===== config.mk =====
export PLATFORM = asap7
export DESIGN_NAME = axilite_master
export DESIGN_NICKNAME = d
export VERILOG_FILES = /design/src/rtl/axilite_pkg.sv /design/src/rtl/axilite_master.sv
export SDC_FILE = /design/constraint.sdc
export NUM_CORES = 1
export LEC_CHECK = 0
export BUFFER_PORTS_ARGS = -buffer_cell BUFx2_ASAP7_75t_R
export CELL_PAD_IN_SITES_DETAIL_PLACEMENT = 1
export CELL_PAD_IN_SITES_GLOBAL_PLACEMENT = 1
export CORE_ASPECT_RATIO = 1.2
export CORE_UTILIZATION = 42
export CORNER = TC
export DETAILED_ROUTE_END_ITERATION = 7
export PLACE_DENSITY_LB_ADDON = 0.15
export SYNTH_ARGS = -nofsm -noshare
export SYNTH_HDL_FRONTEND = slang
export SYNTH_SLANG_ARGS = --single-unit

===== constraint.sdc =====
# times in ps, capacitances in fF
create_clock -name AXI_ACLK -period 378 [get_ports AXI_ACLK]
set_input_delay 37.8 -clock AXI_ACLK [delete_from_list [all_inputs] [get_ports AXI_ACLK]]
set_output_delay 37.8 -clock AXI_ACLK [all_outputs]
set_load 2 [all_outputs]

===== src/rtl/axilite_pkg.sv =====
// Shared state type and default geometry for the AXI-Lite initiator.
package axilite_pkg;

  localparam int AXIL_ADDR_WIDTH     = 32;
  localparam int AXIL_DATA_WIDTH     = 32;
  localparam int AXIL_TIMEOUT_CYCLES = 16;

  typedef enum logic [2:0] {
    ST_IDLE    = 3'd0,
    ST_WR_REQ  = 3'd1,
    ST_WR_RESP = 3'd2,
    ST_RD_REQ  = 3'd3,
    ST_RD_RESP = 3'd4
  } axilite_mst_state_t;

endpackage


===== src/rtl/axilite_master.sv =====
// AXI-Lite initiator: one single-beat read or write in flight, with a busy-cycle watchdog.
//
//   state      | meaning
//   -----------+---------------------------------------------------------
//   ST_IDLE    | cmd_ready high, waiting for a command
//   ST_WR_REQ  | AW and W channels offered, each retired on its own handshake
//   ST_WR_RESP | BREADY held high until the write response arrives
//   ST_RD_REQ  | AR channel offered
//   ST_RD_RESP | RREADY held high until read data arrives
module axilite_master
  import axilite_pkg::*;
#(
  parameter int ADDR_WIDTH     = AXIL_ADDR_WIDTH,
  parameter int DATA_WIDTH     = AXIL_DATA_WIDTH,
  parameter int TIMEOUT_CYCLES = AXIL_TIMEOUT_CYCLES
) (
  input  logic                  AXI_ACLK,
  input  logic                  AXI_ARESETN,
  input  logic                  cmd_valid,
  output logic                  cmd_ready,
  input  logic                  cmd_write,
  input  logic [ADDR_WIDTH-1:0] cmd_addr,
  input  logic [DATA_WIDTH-1:0] cmd_wdata,
  output logic                  rsp_valid,
  output logic [DATA_WIDTH-1:0] rsp_rdata,
  output logic                  rsp_timeout,
  output logic [ADDR_WIDTH-1:0] AXI_AWADDR,
  output logic                  AXI_AWVALID,
  input  logic                  AXI_AWREADY,
  output logic [DATA_WIDTH-1:0] AXI_WDATA,
  output logic                  AXI_WVALID,
  input  logic                  AXI_WREADY,
  input  logic                  AXI_BVALID,
  output logic                  AXI_BREADY,
  output logic [ADDR_WIDTH-1:0] AXI_ARADDR,
  output logic                  AXI_ARVALID,
  input  logic                  AXI_ARREADY,
  input  logic [DATA_WIDTH-1:0] AXI_RDATA,
  input  logic                  AXI_RVALID,
  output logic                  AXI_RREADY
);

  localparam int CNT_W = (TIMEOUT_CYCLES > 0) ? $clog2(TIMEOUT_CYCLES + 1) : 1;
  localparam logic [CNT_W-1:0] CNT_LIMIT = CNT_W'(TIMEOUT_CYCLES);

  axilite_mst_state_t state_q, state_d;

  logic                  awvalid_q, awvalid_d;
  logic                  wvalid_q, wvalid_d;
  logic                  arvalid_q, arvalid_d;
  logic                  bready_q, bready_d;
  logic                  rready_q, rready_d;
  logic                  rsp_valid_q, rsp_valid_d;
  logic                  rsp_timeout_q, rsp_timeout_d;
  logic [ADDR_WIDTH-1:0] awaddr_q, awaddr_d;
  logic [ADDR_WIDTH-1:0] araddr_q, araddr_d;
  logic [DATA_WIDTH-1:0] wdata_q, wdata_d;
  logic [DATA_WIDTH-1:0] rdata_q, rdata_d;
  logic [CNT_W-1:0]      cnt_q, cnt_d, cnt_inc;
  logic                  busy, completing, timeout_hit;

  always_ff @(posedge AXI_ACLK) begin
    if (!AXI_ARESETN) begin
      state_q       <= ST_IDLE;
      awvalid_q     <= 1'b0;
      wvalid_q      <= 1'b0;
      arvalid_q     <= 1'b0;
      bready_q      <= 1'b0;
      rready_q      <= 1'b0;
      rsp_valid_q   <= 1'b0;
      rsp_timeout_q <= 1'b0;
      awaddr_q      <= '0;
      araddr_q      <= '0;
      wdata_q       <= '0;
      rdata_q       <= '0;
      cnt_q         <= '0;
    end else begin
      state_q       <= state_d;
      awvalid_q     <= awvalid_d;
      wvalid_q      <= wvalid_d;
      arvalid_q     <= arvalid_d;
      bready_q      <= bready_d;
      rready_q      <= rready_d;
      rsp_valid_q   <= rsp_valid_d;
      rsp_timeout_q <= rsp_timeout_d;
      awaddr_q      <= awaddr_d;
      araddr_q      <= araddr_d;
      wdata_q       <= wdata_d;
      rdata_q       <= rdata_d;
      cnt_q         <= cnt_d;
    end
  end

  always_comb begin
    state_d       = state_q;
    awvalid_d     = awvalid_q;
    wvalid_d      = wvalid_q;
    arvalid_d     = arvalid_q;
    bready_d      = bready_q;
    rready_d      = rready_q;
    rsp_valid_d   = 1'b0;
    rsp_timeout_d = 1'b0;
    awaddr_d      = awaddr_q;
    araddr_d      = araddr_q;
    wdata_d       = wdata_q;
    rdata_d       = rdata_q;
    cnt_d         = cnt_q;

    busy        = (state_q != ST_IDLE);
    // cnt_inc counts the current busy cycle, so the limit trips on the last allowed one
    cnt_inc     = (cnt_q == CNT_LIMIT) ? cnt_q : cnt_q + CNT_W'(1);
    timeout_hit = (TIMEOUT_CYCLES != 0) && busy && (cnt_inc == CNT_LIMIT);
    completing  = ((state_q == ST_WR_RESP) && AXI_BVALID) ||
                  ((state_q == ST_RD_RESP) && AXI_RVALID);

    if (busy) begin
      cnt_d = cnt_inc;
    end

    case (state_q)
      ST_IDLE: begin
        if (cmd_valid) begin
          cnt_d = '0;
          if (cmd_write) begin
            awaddr_d  = cmd_addr;
            wdata_d   = cmd_wdata;
            awvalid_d = 1'b1;
            wvalid_d  = 1'b1;
            state_d   = ST_WR_REQ;
          end else begin
            araddr_d  = cmd_addr;
            arvalid_d = 1'b1;
            state_d   = ST_RD_REQ;
          end
        end
      end
      ST_WR_REQ: begin
        awvalid_d = awvalid_q & ~AXI_AWREADY;
        wvalid_d  = wvalid_q & ~AXI_WREADY;
        if (!awvalid_d && !wvalid_d) begin
          bready_d = 1'b1;
          state_d  = ST_WR_RESP;
        end
      end
      ST_WR_RESP: begin
        if (AXI_BVALID) begin
          bready_d    = 1'b0;
          rsp_valid_d = 1'b1;
          rdata_d     = '0;
          state_d     = ST_IDLE;
        end
      end
      ST_RD_REQ: begin
        if (AXI_ARREADY) begin
          arvalid_d = 1'b0;
          rready_d  = 1'b1;
          state_d   = ST_RD_RESP;
        end
      end
      ST_RD_RESP: begin
        if (AXI_RVALID) begin
          rready_d    = 1'b0;
          rsp_valid_d = 1'b1;
          rdata_d     = AXI_RDATA;
          state_d     = ST_IDLE;
        end
      end
      default: state_d = ST_IDLE;
    endcase

    // A response arriving on the limit cycle still counts as a normal completion.
    if (timeout_hit && !completing) begin
      awvalid_d     = 1'b0;
      wvalid_d      = 1'b0;
      arvalid_d     = 1'b0;
      bready_d      = 1'b0;
      rready_d      = 1'b0;
      rsp_valid_d   = 1'b1;
      rsp_timeout_d = 1'b1;
      rdata_d       = '0;
      state_d       = ST_IDLE;
    end
  end

  assign cmd_ready   = (state_q == ST_IDLE);
  assign rsp_valid   = rsp_valid_q;
  assign rsp_timeout = rsp_timeout_q;
  assign rsp_rdata   = rdata_q;
  assign AXI_AWADDR  = awaddr_q;
  assign AXI_AWVALID = awvalid_q;
  assign AXI_WDATA   = wdata_q;
  assign AXI_WVALID  = wvalid_q;
  assign AXI_BREADY  = bready_q;
  assign AXI_ARADDR  = araddr_q;
  assign AXI_ARVALID = arvalid_q;
  assign AXI_RREADY  = rready_q;

endmodule


# ---- After elaboration in Yosys (flattened, before gate mapping)
# Cells that the tools add are included.
dict set report classes {
  n_eq_ne 13
  div_mod_pow 0
  bitwise 6
  shifts 0
  addsub 1
  muxes 33
  reduce_logical 25
  n_lt_le_gt_ge 0
  mul 0
}
# op count
set ops {}
lappend ops {{$mux 32} 2}
lappend ops {{$pmux 32 s2} 1}
lappend ops {{$mux 5} 4}
lappend ops {{$reduce_and 3->1} 6}
lappend ops {{$mux 3} 5}
lappend ops {{$pmux 3 s5} 1}
lappend ops {{$mux 1} 13}
lappend ops {{$ne 2x2->1 const B} 6}
lappend ops {{$pmux 1 s2} 6}
lappend ops {{$eq 5x5->1 const B} 2}
lappend ops {{$reduce_bool 2->1} 5}
lappend ops {{$eq 3x2->1 const B} 2}
lappend ops {{$add 5x1->5 const B} 1}
lappend ops {{$logic_and 1x1->1} 5}
lappend ops {{$reduce_and 5->1} 1}
lappend ops {{$not 1->1} 4}
lappend ops {{$reduce_and 4->1} 1}
lappend ops {{$eq 3x1->1 const B} 1}
lappend ops {{$eq 3x3->1 const B} 1}
lappend ops {{$logic_not 1->1} 3}
lappend ops {{$logic_not 3->1} 1}
lappend ops {{$reduce_bool 3->1} 1}
lappend ops {{$and 1x1->1} 2}
lappend ops {{$mux 2} 1}
lappend ops {{other kinds (3)} 3}
dict set report totals {
  out_inout_bits 136
  elab_cells 91
  rom_bits 0
  register_bits 143
  latch_bits 0
  n_memories 0
  ramBits 0
}

# ---- Depth between registers and ports, before layout
# Gate-level depths: netlist (run 1).
dict set report depth {
  word_depth 6
  mapped_depth 9
  depth_no_buf 6
}

# ---- Worst setup path after synthesis (run 1)
# Ideal clock, no wire load.
dict set report synth_timing {
  path_kind {reg-to-reg}
  startpoint {reg state_q[1]}
  endpoint {reg araddr_q[22], in the netlist AXI_ARADDR[22]}
  t_required_ps 357.9
  path_slack_ps 105.9
  n_path_buf 2
  arrival_time_ps 252.0
  stages_incl_launch_ff 9
  setup_time_ps 20.1
  cell_sequence {DFFHQNx1 -> NAND2x2 -> OR2x6 -> INVx8 -> AND2x4 -> BUFx12f -> NAND2x2 -> BUFx6f -> OA211x2}
}
dict set report synth_via {
  elab_chain_len 2
}
# element line
set synth_lines {}
lappend synth_lines {{start, declared} axilite_master.sv:46} ;# axilite_mst_state_t state_q, state_d;
lappend synth_lines {{start signal, assigned} axilite_master.sv:78} ;# state_q <= state_d;
lappend synth_lines {{$logic_not 3->1} -}
lappend synth_lines {{via cmd_ready} axilite_master.sv:20} ;# output logic cmd_ready,
lappend synth_lines {{$reduce_and 3->1 (no source line)} -}
lappend synth_lines {{end signal, assigned} axilite_master.sv:87} ;# araddr_q <= araddr_d;
lappend synth_lines {{end, declared} axilite_master.sv:56} ;# logic [ADDR_WIDTH-1:0] araddr_q, araddr_d;
# The timed path passes the listed nets, and every way through them passes these cells.
# A chain may end at the register's enable or synchronous reset.

# ---- Worst setup path after layout (run 1)
dict set report layout_timing {
  startpoint {reg state_q[1]}
  endpoint {reg wdata_q[17], in the netlist AXI_WDATA[17]}
}
dict set report layout_via {
  elab_chain_len 2
}
# element line
set layout_lines {}
lappend layout_lines {{$logic_not 3->1} axilite_master.sv:120} ;# case (state_q)
lappend layout_lines {{$reduce_and 3->1 (no source line)} -}
lappend layout_lines {{end signal, assigned} axilite_master.sv:88} ;# wdata_q <= wdata_d;
lappend layout_lines {{end, declared} axilite_master.sv:57} ;# logic [DATA_WIDTH-1:0] wdata_q, wdata_d;
# Every way passes these cells.

==> results of run 1 <==
[cell usage in the layout, fill, tap and decap left out, types with 7 or more instances in the layout]
cell type    n
DFFHQNx1   143
INVx1      145
BUFx10      18
AND3x1      39
OA21x2      44
AO21x1      99
BUFx3        7
AND2x2       7
NOR2x1      35
OA211x2     98
BUFx2      394
[registers in the layout (all words and copies together), names as in the netlist]
register,cells
AXI_ARVALID,1
AXI_ARADDR,32
AXI_AWVALID,1
rsp_valid,1
AXI_BREADY,1
AXI_RREADY,1
rsp_rdata,32
AXI_WDATA,32
cnt_q,5
AXI_WVALID,1
rsp_timeout,1
state_q,3
AXI_AWADDR,32
[power by group through the flow]
stage / logic [W] / registers [W] / clock network [W]
2_1_floorplan: 0.000161 / 0.000517 / 0
3_3_place_gp: 0.000217 / 0.000518 / 0
3_5_place_dp: 0.000220 / 0.000518 / 0
4_1_cts: 0.000239 / 0.000504 / 0.000469
5_1_grt: 0.000261 / 0.000504 / 0.000483
6_report: 0.000249 / 0.000504 / 0.000465
[worst paths after layout]
| check | start | end | slack (ps) |
|---|---|---|---|
| worst min-delay path | AXI_AWREADY | AXI_AWVALID | 5 |
| worst min register to register | AXI_BREADY | AXI_BREADY | 75 |
| worst max-delay path | state_q[1] | AXI_WDATA[17] | 53 |
| worst max register to register | state_q[1] | AXI_WDATA[17] | 53 |
[worst register-to-register path: cells and delay by family (launching register included)]
kind	cells	stage delay (ps)
AND/OR/NAND/NOR	4	121
flip-flops	1	74
AO/OA/AOI/OAI	1	71
buffers and inverters	2	45
[stage by stage]
| stage | worst slack (ps) | std cells |
|---|---|---|
| final | 53.4 | 1194 |
| after global routing | 44.5 | 1194 |
| after CTS | 61.2 | 1143 |
| after detailed placement | 61.7 | 1009 |
| after global placement | 65.6 | 1009 |
| after floorplan | 106 | 697 |
[synth_stat cells]
master	instances
AND3x1	39
BUFx6f	5
NOR3x1	1
DFFHQNx1	143
AND2x4	1
OR2x6	1
OA211x2	98
OAI22x1	2
BUFx12f	1
AOI22x1	1
NAND2x2	3
OR2x2	1
AO32x1	1
INVx1	145
INVx4	1
AO21x1	99
AND2x2	7
INVx8	1
AND3x2	1
OA31x2	1
AND4x1	1
AOI21x1	4
OAI21x1	5
BUFx3	3
BUFx2	46
OR4x1	1
NOR2x1	35
OA21x2	44
OR3x1	4
NAND2x1	2
[layout make-up]
class | count | area, um^2 | area share, %
sequential | 143 | 41.7 | 34.0
multi-input combinational | 352 | 35.3 | 28.8
timing repair buffer | 405 | 29.9 | 24.4
inverter | 147 | 6.58 | 5.36
clock buffer | 22 | 4.77 | 3.89
tap | 116 | 3.38 | 2.76
clock inverter | 9 | 1.01 | 0.820
[cells by family (layout without fill, tap and decap cells)]
logic type / count (synthesis) / in the layout / share of synthesized area (%)
compound gates: 255 / 255 / 29.9
simple gates: 97 / 97 / 10.1
buf+inv: 202 / 583 / 12.7
flops: 143 / 143 / 47.3
[layer usage]
metal / part of all wire, % / vias up
M7: 0 / -
M6: 0 / 0
M5: 4.9 / 0
M4: 11 / 138
M3: 50 / 533
M2: 34 / 4188
M1: - / 3045
==> out/results.tsv, run 1 <==
stage	metric	value	unit
grt	grt_overflow	0	
die	pin_count	241	
route	drt-m2-wl	878	um
setup_path	cpMostUsedCell	NAND2x2	
grt	m3_usage	21.3	%
clocking	cts_root_buf	BUFx4	
setup_path	crit_path_max_incr_delay	74	ps
setup_path	end_kind	register	
synthesis	yosysTopAreaCellShare	47.3	%
finish	area_growth	39.1	%
power	power.leakage	119	nW
clocking	postCtsSetupBuffers	0	
setup_path	crit_family	simple AND/OR/NAND/NOR gates	
route	m4WireLength	281	um
setup_path	path_buf_inv	2	
clocking	cts_hold_buf	103	
sta	hold_ws	4.98	ps
setup_path	cp.depth	7	
synthesis	synth_top_area_cell	DFFHQNx1	
power	internal_power	0.000896	W
power	p_total	0.00122	W
power	p_seq_share	41.4	%
die	die_y	17.9	um
clocking	clkLatencyLatePin	84	ps
die	rows	58	
sta	timing.fmax	3080	MHz
die	initial_utilization	42.8	%
synthesis	ys_ff_latch	143	
setup_path	cp_cell_sequence	NAND2x2, OR2x6, INVx8, AND2x4, NAND2x2, BUFx6f, OA211x2	
die	die_width	15.2	um
route	drt_iter0_drc	163	
route	via_per_inst	6.62	
clocking	cts_tree	built	
placed_design	place_area	106	um^2
finish	fillCellCount	1620	
power	clkPwrFrac	38.2	%
placed_design	place_congestion	0.555	
route	drc	0	
route	first_pass_iters	4	
clocking	clkTransAtPathRegs	17	ps
flow_run	cap_violations	0	
setup_path	path_class	reg2reg	
worst_hold_path	worstHoldPathCells	4	
grt	grt_pass1_wl	3740	um
clocking	cts_sinks	143	
clocking	cts_resized	0	
grt	grt_max_degree	85	
sta	slew_violations	0	
finish	drive_gt1_share	55.2	%
route	ant_nets	0	
grt	use_m2	21.8	%
placed_design	numPortBuffers	240	
grt	grt_use_m4	4.79	%
grt	grt_pass1_vias	7489	
sta	setup_tns	0	ps
sta	fin_skew	5.78	ps
setup_path	worstPathArrival	393	ps
die	die_area	272	um^2
status	run_status	completed	
synthesis	postSynthAreaPerCell	0.127	um^2
setup_path	crit_required	446	ps
sta	fin_crit	325	ps
grt	top_usage_layer	M2	
sta	finalHoldViolCount	0	
grt	grt.total_usage	10.6	%
power	comb_power_share	20.5	%
setup_path	worst-path-max-fanout	46	
power	p_per_area	9930	nW/um^2
synthesis	synth_cells	697	
sta	tightest_slew	185	ps
finish	final_util	59.5	%
finish	diodes	0	
route	routed_wl	2560	um
clocking	clock_path_buffers	2	
sta	slew_headroom	42.2	%
sta	rsz0062_at_grt	false	
route	num_vias	7904	
die	coreArea	206	um^2
sta	post-route-period-util	85.9	%
power	power_switching_share	26.5	%
clocking	htree_levels	4	
synthesis	ys_warn_count	1	
route	avgRoutedWirePerCell	2.14	um
setup_path	startpoint_type	register	
finish	final_area	123	um^2
setup_path	cp_slowest_cell	DFFHQNx1	
clocking	numCtsBuffers	17	
synthesis	synth.top_cells.by_area	DFFHQNx1, OA211x2, AO21x1	
placed_design	hpwl	1620	um
synthesis	synth_area	88.2	um^2
synthesis	ys_seq_area_share	47.3	%
sta	finalSetupViolCount	0	
setup_path	reg2reg_depth	7	
synthesis	syn-num-nets	802	
worst_hold_path	hold_path_class	in2reg	
synthesis	ys_types	30	
route	wl_m3	1270	um
finish	fin_nets	1171	
power	ir_worst_vdd	3.55	mV
power	switchingPower	0.000323	W
No activity file was read; power rests on OpenSTA's default activity.
==> run 2, diff against run 1 <==
- HOLD_SLACK_MARGIN: default -> 6.0
- MAX_ROUTING_LAYER: default -> M5
==> out/results.tsv, run 2 (synthesis gave the netlist of run 1 again) <==
stage	metric	value	unit	change
setup_path	end_kind	register		
power	p_per_area	9850	nW/um^2	-0.87%
power	power.leakage	122	nW	+2.9%
finish	regArea	41.7	um^2	unchanged
finish	fillCellCount	1660		+2.5%
finish	multi_input_area	35.3	um^2	unchanged
grt	grt_pass1_vias	8108		+8.3%
status	run_status	completed		
power	clkPwrFrac	38.6	%	+0.4 points
setup_path	cp_cell_sequence	NAND2x2, OR2x6, INVx8, AND2x4, NAND2x2, OA211x2		
finish	fin_nets	1215		+3.8%
placed_design	hpwl	1610	um	-0.89%
power	comb_power_share	20.8	%	+0.3 points
finish	final_common_cell	BUFx2		
grt	m3_usage	24.6	%	+3.3 points
setup_path	crit_required	447	ps	about the same
placed_design	place_congestion	0.599		+7.9%
route	drc	0		unchanged
clocking	cts_tree	built		
clocking	cts_root_buf	BUFx4		
finish	layout_common_cells	BUFx2, INVx1, DFFHQNx1		
sta	finalSetupViolCount	0		unchanged
die	pin_count	241		unchanged
die	die_y	17.9	um	unchanged
clocking	clkTransAtPathRegs	15	ps	-2 ps
grt	top_usage_layer	M3		
die	die_area	272	um^2	unchanged
route	routed_wl	2700	um	+5.5%
clocking	clkLatencyLatePin	84	ps	about the same
clocking	htree_levels	4		unchanged
sta	slew_headroom	44.7	%	+2.5 points
grt	grt_use_m4	5.04	%	+0.25 points
sta	post-route-period-util	89.2	%	+3.4 points
power	p_total	0.00124	W	+1.8%
placed_design	numPortBuffers	240		unchanged
finish	final_area	126	um^2	+2.7%
sta	rsz0062_at_grt	false		
sta	fin_crit	337	ps	+12.7 ps
sta	fin_skew	5.17	ps	-0.608 ps
setup_path	crit_family	simple AND/OR/NAND/NOR gates		
placed_design	dp.cells	1008		-0.099%
route	num_vias	7985		+1.0%
finish	drive_gt1_share	57.0	%	+1.8 points
sta	timing.fmax	2970	MHz	-3.8%
clocking	cts_sinks	143		unchanged
sta	hold_ws	11.4	ps	+6.44 ps
route	via_per_inst	6.44		-2.6%
power	p_seq_share	40.6	%	-0.8 points
route	avgRoutedWirePerCell	2.18	um	+1.7%
setup_path	crit_path_max_incr_delay	73	ps	about the same
sta	slew_violations	0		unchanged
grt	use_m2	23.3	%	+1.6 points
grt	grt_overflow	0		unchanged
clocking	numCtsBuffers	17		unchanged
sta	finalHoldViolCount	0		unchanged
power	internal_power	0.000914	W	+2.0%
die	coreArea	206	um^2	unchanged
finish	diodes	0		unchanged
die	rows	58		unchanged
route	m4WireLength	271	um	-3.6%
finish	fin_cells	1239		+3.8%
grt	grt_max_degree	85		unchanged
setup_path	worstPathArrival	406	ps	+13 ps
power	power_switching_share	26.3	%	-0.18 points
route	drt_iter0_drc	171		+4.9%
setup_path	startpoint_type	register		
setup_path	cpMostUsedCell	NAND2x2		
sta	tightest_slew	177	ps	-7.99 ps
power	ir_worst_vdd	3.32	mV	-6.4%
setup_path	ff2ff_setup_slack	41	ps	-13 ps
clocking	cts_resized	0		unchanged
grt	grt.total_usage	15.2	%	+4.6 points
setup_path	cp_slowest_cell	DFFHQNx1		
sta	setup_tns	0	ps	unchanged
clocking	clock_path_buffers	2		unchanged
route	wl_m3	1370	um	+7.6%
setup_path	path_class	reg2reg		
grt	grt_pass1_wl	4090	um	+9.3%
route	first_pass_iters	4		unchanged
setup_path	worst-path-max-fanout	32		-30%
die	die_width	15.2	um	unchanged
die	initial_utilization	42.8	%	unchanged
setup_path	path_buf_inv	1		-1
flow_run	cap_violations	0		unchanged
worst_hold_path	hold_path_class	in2reg		
route	drt-m2-wl	944	um	+7.5%
placed_design	place_area	106	um^2	about the same
finish	area_growth	42.8	%	
power	switchingPower	0.000326	W	+1.1%
route	ant_nets	0		unchanged
-- run 2: cell count changes in the layout (fill, tap and decap cells not counted) --
cell          change
BUFx2            +48
BUFx24            +1
INVx6             +2
BUFx3             -2
CKINVDCx5p33      -1
BUFx10            -2
BUFx6f            +1
INVx3             -2
-- run 2: power groups by stage --
stage                     clock network (W)  registers, W  logic, W
final                              0.000478      0.000504  0.000258
after global routing               0.000495      0.000504  0.000270
after CTS                          0.000482      0.000504  0.000253
after detailed placement                  0      0.000518  0.000220
after global placement                    0      0.000518  0.000217
after floorplan                           0      0.000517  0.000161
-- run 2: final timing paths --
check	startpoint	end	cells past startpoint
min	AXI_RDATA[23]	rsp_rdata[23]	4
min reg2reg	AXI_BREADY	AXI_BREADY	2
max	state_q[1]	AXI_ARADDR[2]	6
max reg2reg	state_q[1]	AXI_ARADDR[2]	6
-- run 2: what timing repair did --
item	in CTS	in global routing
setup buffers	0	0
hold endpoints to repair	135	16
hold buffers	183	16
-- run 2: through the flow --
step	util, %	worst slack (ps)
floorplan	-	106
global placement	51.2	54.2
detailed placement	51.2	49.9
CTS	60.5	49.2
global route	61.0	28.3
finish	61.0	40.8
-- run 2: cell type report --
class	instances	area share (%)
timing repair buffer	449	26.3
tap	116	2.69
clock inverter	8	0.614
multi-input combinational	352	28.1
sequential	143	33.1
clock buffer	24	3.98
inverter	147	5.22
-- run 2: tightest hold or removal path, delay by kind of cell --
| kind | cells | cell delay, ps |
|---|---|---|
| buffers and inverters | 2 | 33 |
| AND/OR/NAND/NOR | 1 | 14 |
| AO/OA/AOI/OAI | 1 | 22 |
-- run 2: per-layer routing --
layer,vias to the layer above,share of wire (%)
M4,146,10
M3,509,51
M6,0,0
M5,0,4.2
M2,4196,35
M1,3134,-
M7,-,0
